$ cat config.mk
export PLATFORM = asap7
export DESIGN_NAME = breg_wb_queue
export DESIGN_NICKNAME = d
export VERILOG_FILES = /design/src/rtl/breg_pkg.sv /design/src/rtl/sfifo.sv /design/src/rtl/breg_wb_queue.sv
export SDC_FILE = /design/constraint.sdc
export NUM_CORES = 1
export LEC_CHECK = 0
export BUFFER_PORTS_ARGS = -buffer_cell BUFx2_ASAP7_75t_R
export CAP_MARGIN = 10
export CORE_MARGIN = 1
export CORE_UTILIZATION = 45
export CORNER = TC
export CTS_BUF_LIST = BUFx2_ASAP7_75t_R
export CTS_CLUSTER_DIAMETER = 5
export DETAILED_ROUTE_END_ITERATION = 8
export HOLD_SLACK_MARGIN = 3.0
export PLACE_DENSITY = 0.68
export SLEW_MARGIN = 15
export SYNTH_ARGS = -nofsm -noshare
export SYNTH_HDL_FRONTEND = slang
export SYNTH_SLANG_ARGS = --single-unit
$ cat constraint.sdc
# times in ps, capacitances in fF
create_clock -name clk -period 233 [get_ports clk]
set_clock_uncertainty 5 [all_clocks]
set_input_delay 46.6 -clock clk [delete_from_list [all_inputs] [get_ports clk]]
set_output_delay 46.6 -clock clk [all_outputs]
set_load 2 [all_outputs]
$ cat src/rtl/breg_pkg.sv
// Shared definitions for the banked register file (breg) and its write-back queue.
//   BREG_W          : data/mask width of a breg register
//   BREG_ALIAS_BASE : low-half registers 0..7 are also visible at wa+8
//   wb_req_t        : one write-back request {y, wa, wval, mask}
//   breg_hits()     : does a write to wa affect a read of qa (alias rule)
package breg_pkg;

    localparam int BREG_W = 8;
    localparam logic [3:0] BREG_ALIAS_BASE = 4'h8;

    typedef struct packed {
        logic              y;
        logic [3:0]        wa;
        logic [BREG_W-1:0] wval;
        logic [BREG_W-1:0] mask;
    } wb_req_t;

    // A write hits qa directly, or through the upward alias of the low half.
    // High-half writes never alias downward.
    function automatic logic breg_hits(input logic [3:0] wa, input logic [3:0] qa);
        logic hit;
        hit = (wa == qa);
        if (wa < BREG_ALIAS_BASE) begin
            hit = hit || ((wa + BREG_ALIAS_BASE) == qa);
        end else begin
            hit = hit;
        end
        return hit;
    endfunction

endpackage

$ cat src/rtl/sfifo.sv
// Generic synchronous FIFO of wb_req_t.
//   clk, rst   : clock, synchronous active-high reset (empties the FIFO)
//   push, din  : enqueue din (ignored when full)
//   pop        : dequeue head (ignored when empty)
//   head       : entry at the read pointer, combinational from storage
//   count      : occupancy 0..DEPTH
//   entries    : raw storage array, slot i
//   valid      : slot i currently holds a queued entry
module sfifo
    import breg_pkg::*;
#(
    parameter int DEPTH = 4
) (
    input  logic                         clk,
    input  logic                         rst,
    input  logic                         push,
    input  logic                         pop,
    input  wb_req_t                      din,
    output wb_req_t                      head,
    output logic [$clog2(DEPTH+1)-1:0]   count,
    output wb_req_t [DEPTH-1:0]          entries,
    output logic [DEPTH-1:0]             valid
);

    localparam int PW = $clog2(DEPTH);
    localparam int CW = $clog2(DEPTH+1);

    wb_req_t [DEPTH-1:0] r_mem;
    logic [PW-1:0]       r_rd_ptr;
    logic [PW-1:0]       r_wr_ptr;
    logic [CW-1:0]       r_count;
    logic                w_do_push;
    logic                w_do_pop;
    logic [PW-1:0]       w_off;

    assign w_do_push = push && (r_count != CW'(DEPTH));
    assign w_do_pop  = pop  && (r_count != CW'(0));

    // Pointer and occupancy update; pointers wrap naturally at DEPTH.
    always_ff @(posedge clk) begin
        if (rst) begin
            r_rd_ptr <= PW'(0);
            r_wr_ptr <= PW'(0);
            r_count  <= CW'(0);
        end else begin
            if (w_do_push) begin
                r_wr_ptr <= r_wr_ptr + PW'(1);
            end
            if (w_do_pop) begin
                r_rd_ptr <= r_rd_ptr + PW'(1);
            end
            case ({w_do_push, w_do_pop})
                2'b10:   r_count <= r_count + CW'(1);
                2'b01:   r_count <= r_count - CW'(1);
                default: r_count <= r_count;
            endcase
        end
    end

    // Entry storage; a push during reset is dropped.
    always_ff @(posedge clk) begin
        if (!rst && w_do_push) begin
            r_mem[r_wr_ptr] <= din;
        end
    end

    // Slot i is live when its distance from the read pointer is below count.
    always_comb begin
        valid = '0;
        w_off = PW'(0);
        for (int i = 0; i < DEPTH; i++) begin
            w_off    = PW'(i) - r_rd_ptr;
            valid[i] = (CW'(w_off) < r_count);
        end
    end

    assign head    = r_mem[r_rd_ptr];
    assign entries = r_mem;
    assign count   = r_count;

endmodule

$ cat src/rtl/breg_wb_queue.sv
// Write-back request buffer in front of breg's write port.
//   clk, rst                       : clock, synchronous active-high reset
//   in_valid/in_ready              : request handshake from execute
//   in_y, in_wa, in_wval, in_mask  : request payload
//   hold                           : suppress the drain this cycle
//   w, y, wa, wval, mask           : breg write port, driven from the queue head
//   qa, q_busy                     : hazard query; q_busy when a queued entry writes qa
//   count                          : occupancy
// DEPTH must be a power of two, at least 2.
module breg_wb_queue
    import breg_pkg::*;
#(
    parameter int DEPTH = 4
) (
    input  logic                        clk,
    input  logic                        rst,
    input  logic                        in_valid,
    output logic                        in_ready,
    input  logic                        in_y,
    input  logic [3:0]                  in_wa,
    input  logic [BREG_W-1:0]           in_wval,
    input  logic [BREG_W-1:0]           in_mask,
    input  logic                        hold,
    output logic                        w,
    output logic                        y,
    output logic [3:0]                  wa,
    output logic [BREG_W-1:0]           wval,
    output logic [BREG_W-1:0]           mask,
    input  logic [3:0]                  qa,
    output logic                        q_busy,
    output logic [$clog2(DEPTH+1)-1:0]  count
);

    localparam int CW = $clog2(DEPTH+1);

    wb_req_t              w_din;
    wb_req_t              w_head;
    wb_req_t [DEPTH-1:0]  w_entries;
    logic [DEPTH-1:0]     w_valid;
    logic [CW-1:0]        w_count;
    logic                 w_full;
    logic                 w_empty;
    logic                 w_push;
    logic                 w_pop;
    logic                 w_payload_unused;

    assign w_din = '{y: in_y, wa: in_wa, wval: in_wval, mask: in_mask};

    assign w_full  = (w_count == CW'(DEPTH));
    assign w_empty = (w_count == CW'(0));

    // No full pass-through: a same-cycle pop does not open a slot.
    assign in_ready = !w_full && !rst;
    assign w_push   = in_valid && in_ready;
    assign w_pop    = !w_empty && !hold;

    sfifo #(
        .DEPTH (DEPTH)
    ) u_fifo (
        .clk     (clk),
        .rst     (rst),
        .push    (w_push),
        .pop     (w_pop),
        .din     (w_din),
        .head    (w_head),
        .count   (w_count),
        .entries (w_entries),
        .valid   (w_valid)
    );

    assign w     = w_pop;
    assign y     = w_head.y;
    assign wa    = w_head.wa;
    assign wval  = w_head.wval;
    assign mask  = w_head.mask;
    assign count = w_count;

    // Hazard flag: the entry draining this cycle still counts, since breg
    // only takes the new value at the clock edge.
    always_comb begin
        q_busy = 1'b0;
        for (int i = 0; i < DEPTH; i++) begin
            if (w_valid[i] && breg_hits(w_entries[i].wa, qa)) begin
                q_busy = 1'b1;
            end else begin
                q_busy = q_busy;
            end
        end
    end

    // Payload fields of the raw entry view are not needed for the hazard check.
    always_comb begin
        w_payload_unused = 1'b0;
        for (int i = 0; i < DEPTH; i++) begin
            w_payload_unused = w_payload_unused ^ w_entries[i].y
                             ^ (^w_entries[i].wval) ^ (^w_entries[i].mask);
        end
    end

endmodule
==> results.cfg, run 1 <==
[die]
dieArea_um2 = 199.4
rows = 44
start_util_pct = 46.21
die-width_um = 14.12
die_y_um = 14.12
core_um2 = 143.1
ios = 56

[sta]
drv_slew = 0
rsz0062_at_grt = yes
timing_worst_slew_pin_value_ps = 51.76
hold_viol = 0
finalSetupTns_ps = -6869
max_slew_margin_pct = 83.83
fin_crit_sh_pct = 154.2
finalCriticalPeriod_ps = 359.3
setup_viol = 116
hold_ws_ps = 7.602
setup_slack_ps = -126.3
max_freq_mhz = 2783

[synthesis]
avgSynthCellArea_um2 = 0.1269
synthArstFlopShare_pct = 0
ys_seq_area_share_pct = 40.14
synthesis.instances = 521
synth_most_common_cell = AO21x1
ys_types = 25
synth.area.top_cells = DFFHQNx1 40%, AO21x1 15%, NOR2x1 14%
synth.cell_area_um2 = 66.11
synth-main-ff-cell = DFFHQNx1
yosys.area.top_type_share_pct = 40.14
syn_nets = 550
yosysWarnings = 1
synth_common_cells = 110 x AO21x1, 105 x NOR2x1, 91 x DFFHQNx1
synth_area_leader_cell = DFFHQNx1
yosys_register_bits = 91

[critical_path]
crit_chain = BUFx6f > BUFx6f > BUFx12f > NAND2x1 > OA211x2 > AO21x1 > BUFx2
cp.depth = 7
startpoint = u_fifo.r_rd_ptr[0]
path_buf_inv = 4
crit_end = wval[2]
cp-start-kind = register
criticalPathCategory = register to output pin
ff2ff_path_depth = 8
crit_required_ps = 181
cpMaxStageDelayCell = DFFHQNx3
crit_family = buffers and inverters
cp.arrival_ps = 308
cp-end-kind = output pin
r2r-start = u_fifo.count[1]
critPathMaxStageDelay_ps = 76
crit_path_frequent_cell = BUFx6f
r2r-end = u_fifo.entries[0]
crit_fanout = 10
r2r_setup_slack_ps = -58

[clock_tree]
clock_sinks = 91
cts_tree = done
clock_latency_ps = 71
clock_path_buffers = 2
clk_pin_slew_ps = 45
htreeDepth = 3
cts_buffers = 9
cts_root_buf = BUFx2

[hold_path]
min_from = in_wa[1]
hp-class = input pin to register
min_path_cells = 3

[placement]
dp_cells = 669
routabilityCongestion = 0.5291
hpwlAfterDp_um = 797.1
port_buffers = 55
post-place-ws_ps = -46.87

[detailed_routing]
via_per_inst = 6.528
dr.pass1.iters = 4
drt_iter0_markers = 85
routed_wl_um = 1462
ant_nets = 0
vias = 5059
drc = 0
wl_per_cell_um = 1.886

[pwr]
max-vdd-ir-drop_uv = 4838
p_per_area_mw_per_mm2 = 18860
p_leak_nw = 94.77

[grt]
grt_start_max_net_pins = 21
grt.total_usage_pct = 8.974
grt-ovfl-total = 0
grt_pass1_vias = 4746
grt_pass1_wl_um = 2243

[final_layout]
fillers = 681
post-route-util_pct = 62.78
drive_above_1_share_pct = 50.36
nets = 711
multi_input_area_um2 = 36.06
syn_to_final_growth_pct = 35.86
instances_no_fill = 775
antenna_cells = 0
regArea_um2 = 26.56

[run_status]
outcome = complete, but fails checks
violations = setup timing

[run]
maxCapViolCount = 0
layout by cell type (no fill, tap or decap), drive strengths merged:
cell / n
BUF: 200
AND2: 4
OA211: 24
NOR2: 105
NAND3: 1
OR2: 1
INV: 57
NAND2: 24
OR4: 1
OA21: 6
OR5: 2
DFFHQN: 91
OR3: 7
XNOR2: 11
AO21: 134
OAI22: 4
OAI21: 3
AND3: 9
XOR2: 1
AOI21: 2
sequential cells by signal, indices dropped and copies added, names as in the netlist:
| register | count |
|---|---|
| u_fifo.count | 3 |
| u_fifo.entries | 84 |
| u_fifo.r_rd_ptr | 2 |
| u_fifo.r_wr_ptr | 2 |
final cells by class:
class / count / share of cell area (%)
well taps: 88 / 2.857
clock inverters: 7 / 0.6006
inverters: 50 / 2.532
clock buffers: 9 / 0.7305
repair buffers: 191 / 23.56
flip-flops and latches: 91 / 29.58
multi-input cells: 339 / 40.15
metrics by stage:
stage	cell area (µm²)	power (mW)
2_1_floorplan	67.71	1.242
3_3_place_gp	73.00	1.365
3_5_place_dp	73.00	1.371
4_1_cts	85.73	1.648
5_1_grt	89.81	1.749
6_report	89.81	1.694
power by group:
| group | switching (mW) | internal, mW | leakage (nW) |
|---|---|---|---|
| Clock | 0.166 | 0.0520 | 1.20 |
| Combinational | 0.268 | 0.424 | 72.9 |
| Sequential | 0.118 | 0.666 | 20.7 |
worst min-delay path, stage by stage:
cell and delay, ps:
BUFx2 15, BUFx2 21, AO21x1 21
how the worst min path moves through the flow:
stage                    endpoint  slack (ps)
2_1_floorplan  u_fifo.entries[20]          49
3_3_place_gp   u_fifo.entries[74]          66
5_1_grt        u_fifo.entries[59]           3
3_5_place_dp   u_fifo.entries[83]          66
4_1_cts        u_fifo.entries[13]           3
6_report       u_fifo.entries[59]           8
per-layer routing:
metal / up-vias / global-route usage, % / part of all wire, % / wire [µm]
M1: 2023 / - / - / -
M6: 0 / 0 / 0 / 0
M5: 0 / 2.450 / 2.2 / 32
M4: 42 / 2.226 / 7.9 / 116
M7: - / 0 / 0 / 0
M3: 253 / 18.66 / 51 / 743
M2: 2741 / 20.14 / 39 / 570
repair_timing:
action | in CTS | in global routing
gates resized for setup | 125 | 48
setup buffers | 16 | 10
gates cloned | 18 | 3
hold buffers | 35 | 15
pin swaps | 28 | 11
endpoints found under the setup margin | 114 | 116
endpoints found under the hold margin | 84 | 44
cells by family (layout without fill, tap and decap cells):
logic type	after synthesis	count (layout)	share of synthesized area, %
AOI/OAI and AO/OA	173	173	25.19
DFF	91	91	40.14
buffers and inverters	91	257	11.07
and+or+nand+nor	154	154	20.69
xor gates and xnor gates	12	12	2.911
Note: power is estimated with default switching activity, not from simulation.
==> run 2: changes to the inputs <==
- CELL_PAD_IN_SITES_DETAIL_PLACEMENT: default -> 1
- CELL_PAD_IN_SITES_GLOBAL_PLACEMENT: default -> 1
- CORE_UTILIZATION: 45 -> 43
- PLACE_DENSITY: 0.68 -> default
- PLACE_DENSITY_LB_ADDON: default -> 0.1
==> run 2 against run 1 <==
Compared with the run above:
- the flow still finishes with violations (setup timing)
- sequential power is 2% lower
- design area shrank 5.3%
- first-iteration DRC count is 4.7% lower
- sequential share of layout area grew 1.7 points
- die area up 4.0%
- register-to-register slack got worse by 23 ps
- critical path type unchanged
==> results.cfg, run 2 (synthesis results as in run 1) <==
[final_layout]
nets = 699
antenna_cells = 0
largest_register_ffs = 84
syn_to_final_growth_pct = 28.67
layout_common_cells = 109 x AO21x1, 100 x BUFx2, 89 x DFFHQNx1
layout_commonest_cell = AO21x1
instances_no_fill = 764
drive_above_1_share_pct = 43.92

[detailed_routing]
vias = 4924
drt_iter0_markers = 81
drc = 0
routed_wl_um = 1532
via_per_inst = 6.445
ant_nets = 0
wl_per_cell_um = 2.005
dr.pass1.iters = 2

[sta]
drv_slew = 0
max_freq_mhz = 2736
timing_worst_slew_pin_value_ps = 55.94
setup_slack_ps = -132.5
rsz0062_at_grt = yes
hold_viol = 0
setup_viol = 117
max_slew_margin_pct = 82.52
finalCriticalPeriod_ps = 365.5
fin_crit_sh_pct = 156.9

[clock_tree]
clk_pin_slew_ps = 42
cts_buffers = 9
htreeDepth = 3
cts_root_buf = BUFx2
clock_path_buffers = 2
cts_tree = done
clock_sinks = 91
clock_latency_ps = 68

[critical_path]
startpoint = u_fifo.r_rd_ptr[0]
critPathMaxStageDelay_ps = 84
cp-end-kind = output pin
crit_required_ps = 181
criticalPathCategory = register to output pin
cpMaxStageDelayCell = DFFHQNx3
cp.arrival_ps = 314
crit_fanout = 5
ff2ff_path_depth = 11
crit_chain = AO21x1 > OR3x1 > OA211x2 > OA21x2 > NAND3x1 > BUFx3
r2r-start = u_fifo.count[1]
cp-start-kind = register

[hold_path]
min_from = in_wa[0]
min_path_cells = 3
hp-class = input pin to register

[grt]
grt-ovfl-total = 0
grt_start_max_net_pins = 34
grt_pass1_vias = 4842
grt_pass1_wl_um = 2311
grt.total_usage_pct = 8.728

[placement]
routabilityCongestion = 0.5385
port_buffers = 55
hpwlAfterDp_um = 921.6
dp_cells = 676

[die]
dieArea_um2 = 207.3
die-width_um = 14.40
start_util_pct = 44.00
core_um2 = 150.2
rows = 45
ios = 56
die_y_um = 14.40

[pwr]
total_power_mw = 1.628
p_leak_nw = 86.42
max-vdd-ir-drop_uv = 3966
p_per_area_mw_per_mm2 = 19140

[run_status]
violations = setup timing
outcome = complete, but fails checks

[run]
maxCapViolCount = 0
-- run 2: power breakdown --
| part | total (mW) | internal (mW) | switching [mW] |
|---|---|---|---|
| sequential | 0.771 | 0.666 | 0.105 |
| combinational | 0.649 | 0.389 | 0.260 |
| clock | 0.209 | 0.0561 | 0.153 |
| total | 1.63 | 1.11 | 0.517 |
-- run 2: critical path, delay by kind of cell, from the launching register on --
family          cells  cell delay, ps
buf+inv             1              22
compound gates      3              94
simple gates        2              46
flops               1              84
-- run 2: timing repair --
| action | in CTS | in global routing |
|---|---|---|
| hold buffers | 21 | 19 |
| resized for setup | 79 | 32 |
| endpoints found under the hold margin | 84 | 49 |
| setup endpoints to repair | 116 | 114 |
| setup buffers | 10 | 12 |
| pin swaps | 5 | 9 |
| gates cloned | 10 | 5 |
-- run 2: per-layer routing --
| metal | track usage, % | vias up | routed length [µm] |
|---|---|---|---|
| M6 | 0 | 0 | 0 |
| M3 | 17.66 | 167 | 757 |
| M7 | 0 | - | 0 |
| M1 | - | 1998 | - |
| M2 | 19.47 | 2717 | 653 |
| M5 | 3.099 | 0 | 47 |
| M4 | 2.160 | 42 | 74 |
-- run 2: per-stage QoR --
| step | TNS [ps] | util (%) | hold WS [ps] | setup slack [ps] | cell area (µm²) |
|---|---|---|---|---|---|
| CTS | -6522 | 54.24 | 3.176 | -128.8 | 81.49 |
| floorplan | -1693 | - | 49.05 | -23.76 | 67.71 |
| detailed placement | -3374 | 49.07 | 65.86 | -51.40 | 73.73 |
| finish | -8326 | 56.61 | 10.35 | -132.5 | 85.06 |
| global route | -9372 | 56.61 | 5.134 | -146.0 | 85.06 |
| global placement | -3198 | 49.07 | 65.35 | -46.92 | 73.73 |
-- run 2: layout make-up --
class                      count  area [µm²]
fill                        1101       65.19
tap                           90       2.624
multi-input combinational    339       33.78
timing repair buffer         179       18.63
clock inverter                 3      0.2041
inverter                      50       2.362
sequential                    91       26.58
clock buffer                  12      0.8748
-- run 2: final timing paths --
kind | to | slack (ps)
max reg2reg | u_fifo.entries[74] | -80
max | q_busy | -132
min | u_fifo.entries[58] | 10
min reg2reg | u_fifo.entries[0] | 64
==> run 3: changes to the inputs <==
- CORE_MARGIN: 1 -> default
- SETUP_SLACK_MARGIN: default -> 50.0
==> run 3 against run 2 <==
Compared with the run above:
- clock power rose by 5%
- sequential share of layout area down 1.2 points
- the flow still finishes with violations (setup timing)
- flip-flop and latch count is the same
- combinational power up 2%
- fmax grew 1.6%
- largest power group unchanged
- highest routed layer unchanged
- cell count increased by 1.4%
- hold slack got worse by 0.49 ps
==> results.cfg, run 3 (synthesis results as in run 1) <==
[clock_tree]
cts_tree = done
htreeDepth = 3
clk_pin_slew_ps = 46
cts_buffers = 9
clock_path_buffers = 2
cts_root_buf = BUFx2
clock_sinks = 91
clock_latency_ps = 69

[detailed_routing]
via_per_inst = 6.446
dr.pass1.iters = 3
wirelength_m2_um = 623
drc = 0
dr_wl_m4_um = 69
wl_m3_um = 811
wl_per_cell_um = 2.000
drt_iter0_markers = 73
vias = 4996
routed_wl_um = 1550
ant_nets = 0

[placement]
routabilityCongestion = 0.5349
hpwlAfterDp_um = 909.8
place_area_um2 = 73.88
port_buffers = 55

[sta]
timing_worst_slew_pin_value_ps = 55.67
setup_viol = 115
max_slew_margin_pct = 82.60
setup_slack_ps = -126.7
rsz0062_at_grt = yes
hold_viol = 0
fin_crit_sh_pct = 154.4
drv_slew = 0
finalCriticalPeriod_ps = 359.7
max_freq_mhz = 2780

[die]
core_um2 = 150.2
dieArea_um2 = 207.3
ios = 56
rows = 45
die-width_um = 14.40
start_util_pct = 44.00
die_y_um = 14.40

[final_layout]
antenna_cells = 0
layout_commonest_cell = AO21x1
nets = 709
drive_above_1_share_pct = 48.18
syn_to_final_growth_pct = 33.83
finalInstanceArea_um2 = 88.47
layout_common_cells = 109 x AO21x1, 106 x BUFx2, 90 x DFFHQNx1
post-route-util_pct = 58.88
largest_register_ffs = 84

[pwr]
p_leak_nw = 92.41
max-vdd-ir-drop_uv = 4141
pwr-share-seq_pct = 46.9
clock_power_share_pct = 13.2
switchingPower_mw = 0.5423
p_per_area_mw_per_mm2 = 18780
internal_power_mw = 1.119
p_comb_share_pct = 39.9
switching_share_pct = 32.64

[critical_path]
path_buf_inv = 3
ff2ff_path_depth = 8
cp.arrival_ps = 308
cp-end-kind = output pin
crit_fanout = 23
r2r-end = u_fifo.entries[31]
criticalPathCategory = register to output pin
r2r_setup_slack_ps = -62
crit_chain = BUFx6f > BUFx12f > OA211x2 > AO21x1 > BUFx2
cp-start-kind = register
crit_family = flip-flops
r2r-start = u_fifo.count[1]
critPathMaxStageDelay_ps = 83
crit_required_ps = 181
cpMaxStageDelayCell = DFFHQNx3

[grt]
grt_pass1_wl_um = 2394
grt.total_usage_pct = 9.094
grt_start_max_net_pins = 24
grt-ovfl-total = 0
grt_pass1_vias = 4850

[run_status]
outcome = complete, but fails checks
violations = setup timing

[hold_path]
min_path_cells = 3
hp-class = input pin to register
min_from = in_wa[1]
hold_end = u_fifo.entries[59]

[run]
maxCapViolCount = 0
-- run 3: timing repair --
item,4_1_cts,5_1_grt
hold endpoints to repair,84,26
gates cloned,15,1
setup buffers,11,7
hold buffers,38,10
resized for setup,96,32
setup endpoints to repair,118,118
pin swaps,8,8
-- run 3: final cells by class --
cell class              instances  area [µm²]
fillers                      1083       61.78
multi-input cells             339       35.24
flip-flops and latches         91       26.56
repair buffers                189       20.50
well taps                      90       2.624
inverters                      50       2.333
clock buffers                   9      0.6561
clock inverters                 7      0.5540
-- run 3: worst max path at each step --
stage	startpoint	cells past startpoint	endpoint
4_1_cts	u_fifo.r_rd_ptr[0]	6	q_busy
6_report	u_fifo.r_rd_ptr[0]	5	mask[4]
3_5_place_dp	u_fifo.count[0]	6	q_busy
2_1_floorplan	u_fifo.r_rd_ptr[0]	6	q_busy
5_1_grt	u_fifo.r_rd_ptr[0]	6	mask[2]
3_3_place_gp	u_fifo.count[1]	6	u_fifo.entries[8]
-- run 3: per-layer routing --
layer / vias up / track usage (%) / part of all wire [%]
M7: - / 0 / 0
M4: 42 / 1.629 / 4.5
M2: 2769 / 19.58 / 40
M3: 166 / 19.80 / 52
M6: 0 / 0 / 0
M1: 2019 / - / -
M5: 0 / 2.842 / 3.0
-- run 3: power groups by stage --
stage / logic, mW / registers (mW) / clock network (mW)
floorplan: 0.452 / 0.792 / 0
global placement: 0.581 / 0.787 / 0
detailed placement: 0.587 / 0.789 / 0
CTS: 0.639 / 0.769 / 0.223
global route: 0.695 / 0.788 / 0.237
finish: 0.663 / 0.780 / 0.219
-- run 3: worst min-delay path, cell delays in order --
cell and delay (ps):
BUFx2 15, BUFx2 22, AO21x1 21
-- run 3: per-stage QoR --
stage	hold slack [ps]	total power, mW	std cells	TNS [ps]	setup slack (ps)
floorplan	49.05	1.243	521	-1693	-23.76
CTS	3.060	1.631	757	-6768	-130.2
finish	9.858	1.662	775	-7291	-126.7
detailed placement	66.42	1.376	677	-4104	-46.69
global placement	66.19	1.368	677	-4007	-44.17
global route	3.731	1.720	775	-8248	-140.8
